The PDK used here is IHP SG13G2 with a modified .lib file: the timing, capacitance and power values were changed, while the .lef, .gds and wire RC files are unchanged. All results below are for the modified .lib, and differ from what the original PDK gives.

### src/rtl/reorder_buffer_pkg.sv
// Shared definitions for the reorder buffer.
//   Sizes: entry index width, depth, result width, register/predicate address widths.
//   Instruction type encodings and helpers that turn a type into a register-file or predicate write.
package reorder_buffer_pkg;

    localparam int ROB_ID_SIZE    = 4;
    localparam int ROB_DEPTH      = 16;
    localparam int DATA_WIDTH     = 32;
    localparam int REG_ADDR_SIZE  = 5;
    localparam int PRED_ADDR_SIZE = 3;
    localparam int INS_TYPE_SIZE  = 2;
    localparam int INS_STATE_SIZE = 1;

    // bit 1: writes a destination, bit 0: predicate (1) or GPR (0) destination
    typedef enum logic [INS_TYPE_SIZE-1:0] {
        INS_TYPE_NONE = 2'b00,
        INS_TYPE_REG  = 2'b10,
        INS_TYPE_PRED = 2'b11
    } ins_type_e;

    localparam logic [INS_STATE_SIZE-1:0] INS_STATE_DONE = 1'b1;

    function automatic logic writes_reg(input logic [INS_TYPE_SIZE-1:0] ins_type);
        return ins_type == INS_TYPE_REG;
    endfunction

    function automatic logic writes_pred(input logic [INS_TYPE_SIZE-1:0] ins_type);
        return ins_type == INS_TYPE_PRED;
    endfunction

endpackage

### src/rtl/reorder_buffer_entry_array.sv
// Entry storage for the reorder buffer.
//   clk, reset          : clock, synchronous active-high reset (clears all valid bits)
//   alloc_*             : allocate write port, writes a whole entry at alloc_idx
//   cmpl_*              : completion write port, marks an already-valid entry done and stores its result
//   retire_en/idx       : clears the valid bit of the retiring entry
//   head_idx, head_*    : combinational read of the entry at head_idx
module reorder_buffer_entry_array
    import reorder_buffer_pkg::*;
#(
    parameter int DEPTH   = ROB_DEPTH,
    parameter int ID_W    = ROB_ID_SIZE,
    parameter int DATA_W  = DATA_WIDTH,
    parameter int ADDR_W  = REG_ADDR_SIZE
) (
    input  logic                     clk,
    input  logic                     reset,
    input  logic                     alloc_en,
    input  logic [ID_W-1:0]          alloc_idx,
    input  logic [INS_TYPE_SIZE-1:0] alloc_type,
    input  logic [ADDR_W-1:0]        alloc_dest,
    input  logic                     alloc_done,
    input  logic                     cmpl_en,
    input  logic [ID_W-1:0]          cmpl_idx,
    input  logic [DATA_W-1:0]        cmpl_data,
    input  logic                     retire_en,
    input  logic [ID_W-1:0]          retire_idx,
    input  logic [ID_W-1:0]          head_idx,
    output logic                     head_valid,
    output logic                     head_done,
    output logic [INS_TYPE_SIZE-1:0] head_type,
    output logic [ADDR_W-1:0]        head_dest,
    output logic [DATA_W-1:0]        head_data
);

    logic [DEPTH-1:0]         valid_q;
    logic [DEPTH-1:0]         done_q;
    logic [INS_TYPE_SIZE-1:0] type_q [DEPTH];
    logic [ADDR_W-1:0]        dest_q [DEPTH];
    logic [DATA_W-1:0]        data_q [DEPTH];

    // Completion is gated by the registered valid bit, so a completion aimed at
    // the slot being allocated this cycle is dropped. Allocation and retire never
    // target the same slot: tail==head only when empty (no retire) or full (no allocate).
    always_ff @(posedge clk) begin
        if (reset) begin
            valid_q <= '0;
            done_q  <= '0;
        end else begin
            if (retire_en) begin
                valid_q[retire_idx] <= 1'b0;
            end
            if (alloc_en) begin
                valid_q[alloc_idx] <= 1'b1;
                done_q[alloc_idx]  <= alloc_done;
                type_q[alloc_idx]  <= alloc_type;
                dest_q[alloc_idx]  <= alloc_dest;
                data_q[alloc_idx]  <= '0;
            end
            if (cmpl_en && valid_q[cmpl_idx]) begin
                done_q[cmpl_idx] <= 1'b1;
                data_q[cmpl_idx] <= cmpl_data;
            end
        end
    end

    assign head_valid = valid_q[head_idx];
    assign head_done  = done_q[head_idx];
    assign head_type  = type_q[head_idx];
    assign head_dest  = dest_q[head_idx];
    assign head_data  = data_q[head_idx];

endmodule

### src/rtl/reorder_buffer.sv
// In-order retirement buffer. Allocates one entry per request from decode,
// marks entries done on completion from execute, and retires at most one
// entry per cycle in program order through registered GPR/predicate write ports.
// ROB_DEPTH must equal 2**ROB_ID_SIZE so the pointers wrap naturally.
//   clk, reset                         : clock, synchronous active-high reset
//   add_rob_entry, entry_*             : allocation request and entry contents
//   entry_id, rob_full, rob_empty      : next id to allocate and occupancy flags (register-decoded)
//   complete_en/id/data                : completion from execute
//   wr_reg_*, wr_pred_*                : registered retirement writes
module reorder_buffer
    import reorder_buffer_pkg::*;
#(
    parameter int ROB_DEPTH_P      = ROB_DEPTH,
    parameter int ROB_ID_SIZE_P    = ROB_ID_SIZE,
    parameter int DATA_WIDTH_P     = DATA_WIDTH,
    parameter int REG_ADDR_SIZE_P  = REG_ADDR_SIZE,
    parameter int PRED_ADDR_SIZE_P = PRED_ADDR_SIZE
) (
    input  logic                        clk,
    input  logic                        reset,
    input  logic                        add_rob_entry,
    input  logic [INS_TYPE_SIZE-1:0]    entry_ins_type,
    input  logic [REG_ADDR_SIZE_P-1:0]  entry_dest_addr,
    input  logic [INS_STATE_SIZE-1:0]   entry_ins_state,
    output logic [ROB_ID_SIZE_P-1:0]    entry_id,
    output logic                        rob_full,
    output logic                        rob_empty,
    input  logic                        complete_en,
    input  logic [ROB_ID_SIZE_P-1:0]    complete_id,
    input  logic [DATA_WIDTH_P-1:0]     complete_data,
    output logic                        wr_reg_en,
    output logic [REG_ADDR_SIZE_P-1:0]  wr_reg_addr,
    output logic [DATA_WIDTH_P-1:0]     wr_reg_data,
    output logic                        wr_pred_en,
    output logic [PRED_ADDR_SIZE_P-1:0] wr_pred_addr,
    output logic                        wr_pred_data
);

    localparam int CNT_W = ROB_ID_SIZE_P + 1;

    logic [ROB_ID_SIZE_P-1:0]   head_q;
    logic [ROB_ID_SIZE_P-1:0]   tail_q;
    logic [CNT_W-1:0]           count_q;

    logic                       alloc_en;
    logic                       retire_en;
    logic                       head_valid;
    logic                       head_done;
    logic [INS_TYPE_SIZE-1:0]   head_type;
    logic [REG_ADDR_SIZE_P-1:0] head_dest;
    logic [DATA_WIDTH_P-1:0]    head_data;

    assign entry_id  = tail_q;
    assign rob_full  = (count_q == CNT_W'(ROB_DEPTH_P));
    assign rob_empty = (count_q == '0);

    // rob_full comes from the registered count, so a slot freed by this cycle's
    // retire is not offered to decode until the next cycle.
    assign alloc_en  = add_rob_entry & ~rob_full;
    assign retire_en = head_valid & head_done;

    reorder_buffer_entry_array #(
        .DEPTH  (ROB_DEPTH_P),
        .ID_W   (ROB_ID_SIZE_P),
        .DATA_W (DATA_WIDTH_P),
        .ADDR_W (REG_ADDR_SIZE_P)
    ) u_entry_array (
        .clk        (clk),
        .reset      (reset),
        .alloc_en   (alloc_en),
        .alloc_idx  (tail_q),
        .alloc_type (entry_ins_type),
        .alloc_dest (entry_dest_addr),
        .alloc_done (entry_ins_state == INS_STATE_DONE),
        .cmpl_en    (complete_en),
        .cmpl_idx   (complete_id),
        .cmpl_data  (complete_data),
        .retire_en  (retire_en),
        .retire_idx (head_q),
        .head_idx   (head_q),
        .head_valid (head_valid),
        .head_done  (head_done),
        .head_type  (head_type),
        .head_dest  (head_dest),
        .head_data  (head_data)
    );

    always_ff @(posedge clk) begin
        if (reset) begin
            head_q       <= '0;
            tail_q       <= '0;
            count_q      <= '0;
            wr_reg_en    <= 1'b0;
            wr_reg_addr  <= '0;
            wr_reg_data  <= '0;
            wr_pred_en   <= 1'b0;
            wr_pred_addr <= '0;
            wr_pred_data <= 1'b0;
        end else begin
            if (alloc_en) begin
                tail_q <= tail_q + ROB_ID_SIZE_P'(1);
            end
            if (retire_en) begin
                head_q <= head_q + ROB_ID_SIZE_P'(1);
            end
            case ({alloc_en, retire_en})
                2'b10:   count_q <= count_q + CNT_W'(1);
                2'b01:   count_q <= count_q - CNT_W'(1);
                default: count_q <= count_q;
            endcase

            wr_reg_en  <= retire_en & writes_reg(head_type);
            wr_pred_en <= retire_en & writes_pred(head_type);
            if (retire_en) begin
                wr_reg_addr  <= head_dest;
                wr_reg_data  <= head_data;
                wr_pred_addr <= head_dest[PRED_ADDR_SIZE_P-1:0];
                wr_pred_data <= head_data[0];
            end
        end
    end

endmodule
### config.mk
export PLATFORM = ihp-sg13g2
export DESIGN_NAME = reorder_buffer
export DESIGN_NICKNAME = d
export VERILOG_FILES = /design/src/rtl/reorder_buffer_pkg.sv /design/src/rtl/reorder_buffer_entry_array.sv /design/src/rtl/reorder_buffer.sv
export SDC_FILE = /design/constraint.sdc
export NUM_CORES = 1
export LEC_CHECK = 0
export BUFFER_PORTS_ARGS = -buffer_cell sg13g2_buf_2
export CORE_ASPECT_RATIO = 1.2
export CORE_MARGIN = 20
export CORE_UTILIZATION = 38
export CTS_BUF_LIST = sg13g2_buf_16
export DETAILED_ROUTE_END_ITERATION = 12
export GPL_TIMING_DRIVEN = 1
export LIB_FILES = /design/modified/sg13g2_stdcell_typ_1p20V_25C.lib
export SYNTH_ARGS = -nofsm -noshare
export SYNTH_HDL_FRONTEND = slang
export SYNTH_SLANG_ARGS = --single-unit
### constraint.sdc
create_clock -name clk -period 2.41 [get_ports clk]
set_input_delay 0.241 -clock clk [delete_from_list [all_inputs] [get_ports clk]]
set_output_delay 0.241 -clock clk [all_outputs]
set_load 0.02 [all_outputs]
### ihp-sg13g2_excerpts/config.mk
# From ihp-sg13g2/config.mk (excerpt)
# The design's config.mk overrides what is set with ?=.
export DONT_USE_CELLS += \
sg13g2_lgcp_1 \
sg13g2_sighold \
sg13g2_slgcp_1 \
sg13g2_dfrbp_2
export MIN_ROUTING_LAYER    ?= Metal2
export MAX_ROUTING_LAYER    ?= Metal5
### ihp-sg13g2_excerpts/tech.lef
# From ihp-sg13g2/lef/sg13g2_tech.lef (excerpt)
LAYER Metal2
  TYPE ROUTING ;
  DIRECTION VERTICAL ;
  PITCH 0.48 ;
  WIDTH 0.20 ;
END Metal2
LAYER Metal3
  TYPE ROUTING ;
  DIRECTION HORIZONTAL ;
  PITCH 0.42 ;
  WIDTH 0.20 ;
END Metal3
LAYER Metal4
  TYPE ROUTING ;
  DIRECTION VERTICAL ;
  PITCH 0.48 ;
  WIDTH 0.20 ;
END Metal4
LAYER Metal5
  TYPE ROUTING ;
  DIRECTION HORIZONTAL ;
  PITCH 0.42 ;
  WIDTH 0.20 ;
END Metal5
# From ihp-sg13g2/lef/sg13g2_stdcell.lef (excerpt)
SITE CoreSite
  CLASS CORE ;
  SIZE 0.48 BY 3.78 ;
END CoreSite
### ihp-sg13g2_excerpts/setRC.tcl
# From ihp-sg13g2/setRC.tcl (excerpt)
# Resistance in kohm and capacitance in pF, per um of wire. Final timing uses extracted values instead.
set_layer_rc -layer Metal2 -resistance 2.53519E-03 -capacitance 1.69121E-04
set_layer_rc -layer Metal3 -resistance 1.54329E-03 -capacitance 1.82832E-04
set_layer_rc -layer Metal4 -resistance 6.31424E-04 -capacitance 1.66454E-04
set_layer_rc -layer Metal5 -resistance 6.84051E-04 -capacitance 8.57431E-05
set_wire_rc -signal -resistance 2.07259E-03 -capacitance 1.73072E-04
set_wire_rc -clock -resistance 2.48603E-03 -capacitance 1.44812E-04
### ihp-sg13g2_excerpts/modified/cells.lib
/* modified .lib: these are not the original PDK's values */
/* An excerpt, not the whole library; the values are the modified ones that the flow read. Cells:
   for some kinds of gate, the type with the most instances after synthesis. Some cells of the worst
   setup path after synthesis are included. Delay tables are given for some arcs of that path, cut
   to the rows and columns near its slews and loads. Where several tables fit an arc's edges, the
   slowest sets its delay; tables that set no delay on this path are left out. The other tables are
   samples, cut to their first index points. Other cells, attributes and tables are omitted. */
/* /design/modified/sg13g2_stdcell_typ_1p20V_25C.lib (modified) */
library (sg13g2_stdcell_typ_1p20V_25C) {
  delay_model : table_lookup;
  capacitive_load_unit (1,pf);
  leakage_power_unit : "1pW";
  time_unit : "1ns";
  voltage_unit : "1V";
  nom_voltage : 1.2;
  power_lut_template (POWER_7x7ds1) {
    variable_1 : input_transition_time;
    variable_2 : total_output_net_capacitance;
  }
  lu_table_template (TIMING_DELAY_7x7ds1) {
    variable_1 : input_net_transition;
    variable_2 : total_output_net_capacitance;
  }
  power_lut_template (passive_POWER_7x1ds1) {
    variable_1 : input_transition_time;
  }
  cell (sg13g2_a21o_2) {
    area : 14.5152;
    pin (X) {
      direction : "output";
      function : "((A1*A2)+B1)";
      timing () {
        related_pin : "A2";
        timing_sense : positive_unate;
        timing_type : combinational;
        when : "!B1";
        cell_fall (TIMING_DELAY_7x7ds1) {
          index_1 ("0.0186, 0.0966");
          index_2 ("0.001, 0.0468");
          values ( \
            "0.162135, 0.261986", \
            "0.203491, 0.303418" \
          );
        }
      }
    }
    pin (A1) {
      direction : "input";
      capacitance : 0.00307265;
    }
    pin (A2) {
      direction : "input";
      capacitance : 0.00306592;
    }
    pin (B1) {
      direction : "input";
      capacitance : 0.00291344;
    }
  }
  cell (sg13g2_a21oi_1) {
    area : 9.072;
    cell_leakage_power : 75.5548;
    pin (Y) {
      direction : "output";
      function : "!((A1*A2)+B1)";
    }
    pin (A1) {
      direction : "input";
      capacitance : 0.00319476;
    }
    pin (A2) {
      direction : "input";
      capacitance : 0.00323246;
    }
    pin (B1) {
      direction : "input";
      capacitance : 0.00305099;
    }
  }
  cell (sg13g2_and2_1) {
    area : 9.072;
    cell_leakage_power : 85.3182;
    pin (X) {
      direction : "output";
      function : "(A*B)";
    }
    pin (A) {
      direction : "input";
      capacitance : 0.00193235;
    }
    pin (B) {
      direction : "input";
      capacitance : 0.00192745;
    }
  }
  cell (sg13g2_and2_2) {
    area : 10.8864;
    pin (X) {
      direction : "output";
      function : "(A*B)";
      timing () {
        related_pin : "B";
        timing_sense : positive_unate;
        timing_type : combinational;
        cell_rise (TIMING_DELAY_7x7ds1) {
          index_1 ("0.0186, 0.0966");
          index_2 ("0.001, 0.0468");
          values ( \
            "0.173627, 0.330078", \
            "0.241172, 0.399041" \
          );
        }
      }
    }
    pin (A) {
      direction : "input";
      capacitance : 0.00192937;
    }
    pin (B) {
      direction : "input";
      capacitance : 0.00194045;
    }
  }
  cell (sg13g2_buf_1) {
    area : 7.2576;
    cell_leakage_power : 84.9441;
    pin (X) {
      direction : "output";
      function : "A";
    }
    pin (A) {
      direction : "input";
      capacitance : 0.00237656;
    }
  }
  cell (sg13g2_buf_4) {
    area : 14.5152;
    pin (X) {
      direction : "output";
      function : "A";
      timing () {
        related_pin : "A";
        timing_sense : positive_unate;
        timing_type : combinational;
        cell_fall (TIMING_DELAY_7x7ds1) {
          index_1 ("0.0186, 0.0966, 0.174");
          index_2 ("0.001, 0.0936");
          values ( \
            "0.0836758, 0.169706", \
            "0.133792, 0.221174", \
            "0.166863, 0.25704" \
          );
        }
      }
    }
    pin (A) {
      direction : "input";
      capacitance : 0.00388726;
    }
  }
  cell (sg13g2_dfrbpq_1) {
    area : 48.9888;
    cell_leakage_power : 260.363;
    pin (Q) {
      direction : "output";
      function : "IQ";
      timing () {
        related_pin : "CLK";
        timing_sense : non_unate;
        timing_type : rising_edge;
        cell_rise (TIMING_DELAY_7x7ds1) {
          index_1 ("0.0186, 0.0966");
          index_2 ("0.001, 0.0234");
          values ( \
            "0.275109, 0.389939", \
            "0.341234, 0.457076" \
          );
        }
      }
    }
    pin (CLK) {
      direction : "input";
      capacitance : 0.00268659;
      internal_power () {
        rise_power (passive_POWER_7x1ds1) {
          index_1 ("0.0186, 0.0966");
          values ( \
            "0.00905838, 0.00874161" \
          );
        }
      }
    }
    pin (D) {
      direction : "input";
      capacitance : 0.00137703;
    }
    pin (RESET_B) {
      direction : "input";
      capacitance : 0.00493406;
    }
    ff (IQ,IQN) {
      clear : "RESET_B'";
      clocked_on : "CLK";
      next_state : "D";
    }
  }
  cell (sg13g2_inv_1) {
    area : 5.4432;
    cell_leakage_power : 47.2524;
    pin (Y) {
      direction : "output";
      function : "!(A)";
      timing () {
        related_pin : "A";
        timing_sense : negative_unate;
        timing_type : combinational;
        cell_rise (TIMING_DELAY_7x7ds1) {
          index_1 ("0.0186, 0.0966, 0.174");
          index_2 ("0.001, 0.0234");
          values ( \
            "0.0287906, 0.118856", \
            "0.0557668, 0.178331", \
            "0.069243, 0.225442" \
          );
        }
      }
    }
    pin (A) {
      direction : "input";
      capacitance : 0.00217926;
    }
  }
  cell (sg13g2_mux2_1) {
    area : 18.144;
    pin (X) {
      direction : "output";
      function : "(!S*A0)+(S*A1)";
      timing () {
        related_pin : "S";
        timing_sense : negative_unate;
        timing_type : combinational;
        when : "(A0 * !A1)";
        cell_fall (TIMING_DELAY_7x7ds1) {
          index_1 ("0.0186, 0.0966, 0.174");
          index_2 ("0.001, 0.0234");
          values ( \
            "0.196822, 0.290651", \
            "0.244229, 0.337956", \
            "0.274438, 0.367997" \
          );
        }
      }
    }
    pin (A0) {
      direction : "input";
      capacitance : 0.00197419;
    }
    pin (A1) {
      direction : "input";
      capacitance : 0.00204807;
    }
    pin (S) {
      direction : "input";
      capacitance : 0.00358572;
    }
  }
  cell (sg13g2_mux4_1) {
    area : 38.1024;
    cell_leakage_power : 413.828;
    pin (X) {
      direction : "output";
      function : "(A0*(!S0*!S1))+(A1*(S0*!S1))+(A2*(!S0*S1))+(A3*(S0*S1))";
      internal_power () {
        related_pin : "S1";
        rise_power (POWER_7x7ds1) {
          index_1 ("0.0186, 0.0966");
          index_2 ("0.001, 0.0234, 0.039");
          values ( \
            "0.00513116, 0.00533761, 0.00536915", \
            "0.00533361, 0.00558367, 0.00560009" \
          );
        }
      }
    }
    pin (A0) {
      direction : "input";
      capacitance : 0.0019755;
    }
    pin (A1) {
      direction : "input";
      capacitance : 0.00195942;
    }
    pin (A2) {
      direction : "input";
      capacitance : 0.00197455;
    }
    pin (A3) {
      direction : "input";
      capacitance : 0.0020184;
    }
    pin (S0) {
      direction : "input";
      capacitance : 0.00585663;
    }
    pin (S1) {
      direction : "input";
      capacitance : 0.00356282;
    }
  }
  cell (sg13g2_nand2_1) {
    area : 7.2576;
    cell_leakage_power : 50.3723;
    pin (Y) {
      direction : "output";
      function : "!(A*B)";
      timing () {
        related_pin : "A";
        timing_sense : negative_unate;
        timing_type : combinational;
        cell_rise (TIMING_DELAY_7x7ds1) {
          index_1 ("0.0186, 0.0966");
          index_2 ("0.001, 0.0234, 0.039");
          values ( \
            "0.0240811, 0.0920719, 0.137902", \
            "0.0463279, 0.137284, 0.184748" \
          );
        }
      }
      internal_power () {
        related_pin : "B";
        rise_power (POWER_7x7ds1) {
          index_1 ("0.0186, 0.0966");
          index_2 ("0.001, 0.0234");
          values ( \
            "0.00141943, 0.00152679", \
            "0.00130842, 0.00142773" \
          );
        }
      }
    }
    pin (A) {
      direction : "input";
      capacitance : 0.00230874;
    }
    pin (B) {
      direction : "input";
      capacitance : 0.0023825;
    }
  }
  cell (sg13g2_nor2_1) {
    area : 7.2576;
    cell_leakage_power : 51.4126;
    pin (Y) {
      direction : "output";
      function : "!(A+B)";
    }
    pin (A) {
      direction : "input";
      capacitance : 0.00218929;
    }
    pin (B) {
      direction : "input";
      capacitance : 0.00210172;
    }
  }
  cell (sg13g2_nor3_2) {
    area : 16.3296;
    pin (Y) {
      direction : "output";
      function : "!(A+B+C)";
      timing () {
        related_pin : "C";
        timing_sense : negative_unate;
        timing_type : combinational;
        cell_rise (TIMING_DELAY_7x7ds1) {
          index_1 ("0.0186, 0.0966, 0.174");
          index_2 ("0.001, 0.0468");
          values ( \
            "0.087966, 0.481699", \
            "0.132102, 0.537394", \
            "0.159203, 0.595551" \
          );
        }
      }
    }
    pin (A) {
      direction : "input";
      capacitance : 0.00414698;
    }
    pin (B) {
      direction : "input";
      capacitance : 0.0041413;
    }
    pin (C) {
      direction : "input";
      capacitance : 0.00401173;
    }
  }
  cell (sg13g2_o21ai_1) {
    area : 9.072;
    cell_leakage_power : 107.644;
    pin (Y) {
      direction : "output";
      function : "!((A1+A2)*B1)";
      timing () {
        related_pin : "A1";
        timing_sense : negative_unate;
        timing_type : combinational;
        cell_rise (TIMING_DELAY_7x7ds1) {
          index_1 ("0.0186, 0.0966, 0.174");
          index_2 ("0.001, 0.0234");
          values ( \
            "0.0922413, 0.308605", \
            "0.131581, 0.353324", \
            "0.15716, 0.391596" \
          );
        }
      }
    }
    pin (A1) {
      direction : "input";
      capacitance : 0.00306811;
    }
    pin (A2) {
      direction : "input";
      capacitance : 0.00303995;
    }
    pin (B1) {
      direction : "input";
      capacitance : 0.00292076;
    }
  }
  cell (sg13g2_or2_1) {
    area : 9.072;
    cell_leakage_power : 57.4475;
    pin (X) {
      direction : "output";
      function : "(A+B)";
      timing () {
        related_pin : "A";
        timing_sense : positive_unate;
        timing_type : combinational;
        cell_rise (TIMING_DELAY_7x7ds1) {
          index_1 ("0.0186, 0.0966, 0.174");
          index_2 ("0.001, 0.0234, 0.039");
          values ( \
            "0.062567, 0.135799, 0.184009", \
            "0.103819, 0.177631, 0.225901", \
            "0.130422, 0.205199, 0.253423" \
          );
        }
      }
    }
    pin (A) {
      direction : "input";
      capacitance : 0.00237;
    }
    pin (B) {
      direction : "input";
      capacitance : 0.00220524;
    }
  }
  cell (sg13g2_tiehi) {
    area : 7.2576;
    cell_leakage_power : 29.033;
    pin (L_HI) {
      direction : "output";
      function : "1";
    }
  }
  cell (sg13g2_xnor2_1) {
    area : 14.5152;
    cell_leakage_power : 208.401;
    pin (Y) {
      direction : "output";
      function : "!(A^B)";
      timing () {
        related_pin : "A";
        timing_sense : non_unate;
        timing_type : combinational;
        cell_rise (TIMING_DELAY_7x7ds1) {
          index_1 ("0.0186, 0.0966");
          index_2 ("0.001, 0.0234");
          values ( \
            "0.0630995, 0.216241", \
            "0.0950478, 0.253556" \
          );
        }
      }
    }
    pin (A) {
      direction : "input";
      capacitance : 0.0059591;
    }
    pin (B) {
      direction : "input";
      capacitance : 0.00539361;
    }
  }
}
Results with the modified .lib:
## Cells and area after synthesis, for the excerpt's cell types

Cells by type:

| cell | number | total area (um^2) |
|---|---|---|
| dfrbpq_1 | 712 | 34880.0 |
| nand2_1 | 690 | 5007.7 |
| o21ai_1 | 536 | 4862.6 |
| mux4_1 | 199 | 7582.4 |
| buf_1 | 155 | 1124.9 |
| mux2_1 | 124 | 2249.9 |
| a21oi_1 | 48 | 435.5 |
| inv_1 | 40 | 217.7 |
| buf_4 | 32 | 464.5 |
| nor2_1 | 26 | 188.7 |
| or2_1 | 14 | 127.0 |
| and2_1 | 13 | 117.9 |
| xnor2_1 | 6 | 87.1 |
| nor3_2 | 5 | 81.6 |
| and2_2 | 4 | 43.5 |
| a21o_2 | 1 | 14.5 |
| tiehi | 1 | 7.3 |
| other types (25) | 509 | 7141.4 |
| all cells | 3115 | 64634.3 |

## Slew, load and delay along the worst setup path after synthesis

Ideal clock, no wire load.

| launch | value |
|---|---|
| path type | reg-to-reg |
| clock arrival at the launching flip-flop | 0.0000 ns |

Arc by arc:

| cell | pins | edges | slew at the input (ns) | fanout | output load (pF) | cell delay (ns) | output arrival (ns) |
|---|---|---|---|---|---|---|---|
| dfrbpq_1 | CLK->Q | rise->rise | 0.0000 | 1 | 0.0182 | 0.3473 | 0.3473 |
| buf_16 | A->X | rise->rise | 0.1464 | 9 | 0.0265 | 0.1535 | 0.5008 |
| nor4_2 | A->Y | rise->fall | 0.0359 | 1 | 0.0037 | 0.0734 | 0.5743 |
| buf_4 | A->X | fall->fall | 0.0709 | 5 | 0.0154 | 0.1308 | 0.7051 |
| a21o_2 | A2->X | fall->fall | 0.0383 | 1 | 0.0088 | 0.1897 | 0.8948 |
| buf_8 | A->X | fall->fall | 0.0510 | 8 | 0.0251 | 0.1166 | 1.0114 |
| nor3_2 | C->Y | fall->rise | 0.0349 | 1 | 0.0091 | 0.1676 | 1.1790 |
| buf_8 | A->X | rise->rise | 0.1812 | 9 | 0.0206 | 0.1715 | 1.3505 |
| and2_2 | B->X | rise->rise | 0.0423 | 1 | 0.0091 | 0.2220 | 1.5726 |
| buf_8 | A->X | rise->rise | 0.0896 | 4 | 0.0728 | 0.1592 | 1.7318 |
| buf_16 | A->X | rise->rise | 0.0690 | 10 | 0.0312 | 0.1157 | 1.8474 |
| mux2_1 | S->X | rise->fall | 0.0322 | 1 | 0.0014 | 0.2067 | 2.0542 |

| end of the path | value |
|---|---|
| arrival time | 2.0542 ns |
| required time | 2.1861 ns |
| slack | 0.1320 ns |

Results with the modified .lib:
==> impl_metrics.env <==
export IMPL_skew_ns=0.04135
export IMPL_cp_slowest_stage_delay_ns=0.41
export IMPL_dieHeight_um=491.8
export IMPL_final_util_pct=46.41
export IMPL_p_leak_nw=3237
export IMPL_ys_seq_elements=712
export IMPL_drv_fanout=1
export IMPL_grt_pass1_wl_um=211400
export IMPL_post_route_drc_count=0
export IMPL_grt_overflow=0
export IMPL_final_max_slew_violation_count=0
export IMPL_die_area_um2=204800
export IMPL_clk_latency_ns=0.53
export IMPL_rsz0062_at_grt="yes"
export IMPL_drtIter0Drc=1603
export IMPL_cpMostUsedCell="and2_2"
export IMPL_via_per_inst=6.148
export IMPL_fillers=9489
export IMPL_drive_above_1_share_pct=11.70
export IMPL_drv_cap=0
export IMPL_slew_headroom_pct=73.26
export IMPL_tapCellCount=0
export IMPL_clock_path_buffers=3
export IMPL_cp_end_kind="flip-flop"
export IMPL_grt_pass1_vias=26270
export IMPL_ys_seq_area_share_pct=53.97
export IMPL_dpl_hpwl_um=111000
export IMPL_multi_input_area_um2=24590
export IMPL_mostFrequentLayoutCells="tiehi (712), dfrbpq_1 (705), nand2_1 (685), o21ai_1 (536), buf_1 (334)"
export IMPL_critPathLaunchType="flip-flop"
export IMPL_antenna_found_initial=1
export IMPL_hold_depth=3
export IMPL_cp_required_ns=2.73
export IMPL_arrival_ns=2.65
export IMPL_status="finished, violations left"
export IMPL_cts_root_buffer="buf_16"
export IMPL_hold_viol=0
export IMPL_clkTransAtPathRegs_ns=0.04
export IMPL_port_buffers=96
export IMPL_synthTopCellsByArea="dfrbpq_1 (54%), mux4_1 (12%), nand2_1 (7.7%)"
export IMPL_synth_distinct_cells=42
export IMPL_path_max_fanout=7
export IMPL_gp_congestion=0.4873
export IMPL_setup_slack_ns=0.08554
export IMPL_power_density_nw_per_um2=297.2
export IMPL_finalPower_w=0.02316
export IMPL_synth_main_ff_cell="dfrbpq_1"
export IMPL_io_pins=97
export IMPL_drtAntennaViolNets=0
export IMPL_worstMarginPinSlew_ns=0.6704
export IMPL_cts_tree="built"
export IMPL_yosysTopAreaCell="dfrbpq_1"
export IMPL_layout_cells_most_common="tiehi"
export IMPL_fin_crit_sh_pct=96.45
export IMPL_min_period_ns=2.324
export IMPL_die_w_um=416.5
export IMPL_setup_violations=0
export IMPL_nets=4326
export IMPL_synth_cells=3115
export IMPL_synth_warnings=1
export IMPL_cts_made_buffers=106
export IMPL_initial_core_util_pct=38.51
export IMPL_synth_area_um2=64630
export IMPL_hold_path_class="in2reg"
export IMPL_yosysTopAreaCellShare_pct=53.97
export IMPL_fmax_mhz=430.2
export IMPL_num_vias=26332
export IMPL_route_final_wire_length_um=145600
export IMPL_tns_ns=0
export IMPL_wl_per_cell_um=34.00
export IMPL_grt_max_degree=17
export IMPL_ir_drop_mv=22.97
export IMPL_rows=118
export IMPL_reg2reg_depth=8
export IMPL_firstDrtPassIters=5
export IMPL_coreArea_um2=167900
export IMPL_path_cells="and2_2, a221oi_1, a22oi_1, and2_2, buf_8, buf_1, nand3_1, a21o_1"
export IMPL_violations="max-fanout violations"
export IMPL_cts_sinks=712
export IMPL_h_tree_depth=4
export IMPL_grt_total_usage_pct=9.037
export IMPL_seqCellArea_um2=34890
export IMPL_dp_slack_ns=-0.09515
export IMPL_slowest_stage="dfrbpq_2"
export IMPL_critPathKind="reg2reg"
export IMPL_diodes=0
export IMPL_area_growth_pct=20.54
export IMPL_syn_avg_cell_area_um2=20.75
[through the flow]
| step | hold WS [ns] | instance area [um^2] | instances |
|---|---|---|---|
| CTS | 0.0001005 | 76840 | 4231 |
| global placement | 0.4495 | 71080 | 4077 |
| detailed placement | 0.4581 | 71080 | 4077 |
| finish | 0.09010 | 77910 | 4283 |
| global route | 0.02423 | 77910 | 4283 |
| floorplan | 0.4355 | 69790 | 3826 |
[path summary, 6_finish.rpt]
path | start | to | slack [ns]
worst max-delay path | head_q[1] | u_entry_array.valid_q[13] | 0.09
worst max register to register | head_q[1] | u_entry_array.valid_q[13] | 0.09
worst min-delay path | complete_data[0] | u_entry_array.data_q[6][0] | 0.09
worst min register to register | u_entry_array.data_q[12][14] | u_entry_array.data_q[12][14] | 0.47
[sequential cells by signal, indices dropped and copies added, names as in the netlist, named ones only]
signal                 flops
wr_reg_en                  1
count_q                    5
u_entry_array.data_q     512
u_entry_array.dest_q      80
wr_reg_addr                5
head_q                     4
u_entry_array.valid_q     16
wr_pred_en                 1
u_entry_array.type_q      32
entry_id                   4
u_entry_array.done_q      16
wr_reg_data               32
[cells by family (layout without fill, tap and decap cells)]
logic type	Yosys count	after routing	share of synthesized area, %
AOI/OAI and AO/OA	604	604	8.593
xor gates and xnor gates	8	8	0.1797
buffers and inverters	402	859	8.107
and+or+nand+nor	1065	1065	13.93
other	1	712	0.01123
muxes	323	323	15.21
DFF	712	712	53.97
[worst max-delay path, delay by kind of cell (launching register included)]
kind | cells | cell delay, ns
AND/OR/NAND/NOR | 3 | 0.83
AO/OA/AOI/OAI | 3 | 0.52
flip-flops | 1 | 0.41
buffers and inverters | 2 | 0.35
[synthesized netlist by cell type (13+ instances only)]
library cell and n:
dfrbpq_1 712, nand2_1 690, o21ai_1 536, mux4_1 199, buf_1 155, nand3b_1 138
mux2_1 124, nand3_1 114, buf_8 84, buf_2 64, a21oi_1 48, inv_1 40
buf_4 32, nor2_1 26, buf_16 16, or2_1 14, a21o_1 13, and2_1 13
[final cells by class]
type | instances | area share (%)
Clock buffer | 113 | 6.579
Timing Repair Buffer | 703 | 10.12
Sequential cell | 712 | 44.79
Inverter | 43 | 0.3167
Multi-Input combinational cell | 2000 | 31.57
Tie cell | 712 | 6.633
[per-layer routing]
metal	global-route usage (%)	wire, um	up-vias
Metal5	0	31	-
Metal4	0.1854	5378	4
Metal3	13.77	60070	668
Metal2	23.03	80140	12381
Metal1	-	-	13279
[timing repair]
action / CTS / global route
endpoints found under the setup margin: 39 / 466
endpoints found under the hold margin: 72 / 0
setup buffers: 5 / 54
hold buffers: 36 / 0
pin swaps: 2 / 21
gates resized for setup: 3 / 104
cloned: 0 / 0
[power by group]
group,internal [W],switching [W]
clock,0.00495,0.00365
sequential,0.0135,0.000118
combinational,0.000386,0.000559
No activity file was read; power rests on OpenSTA's default activity.
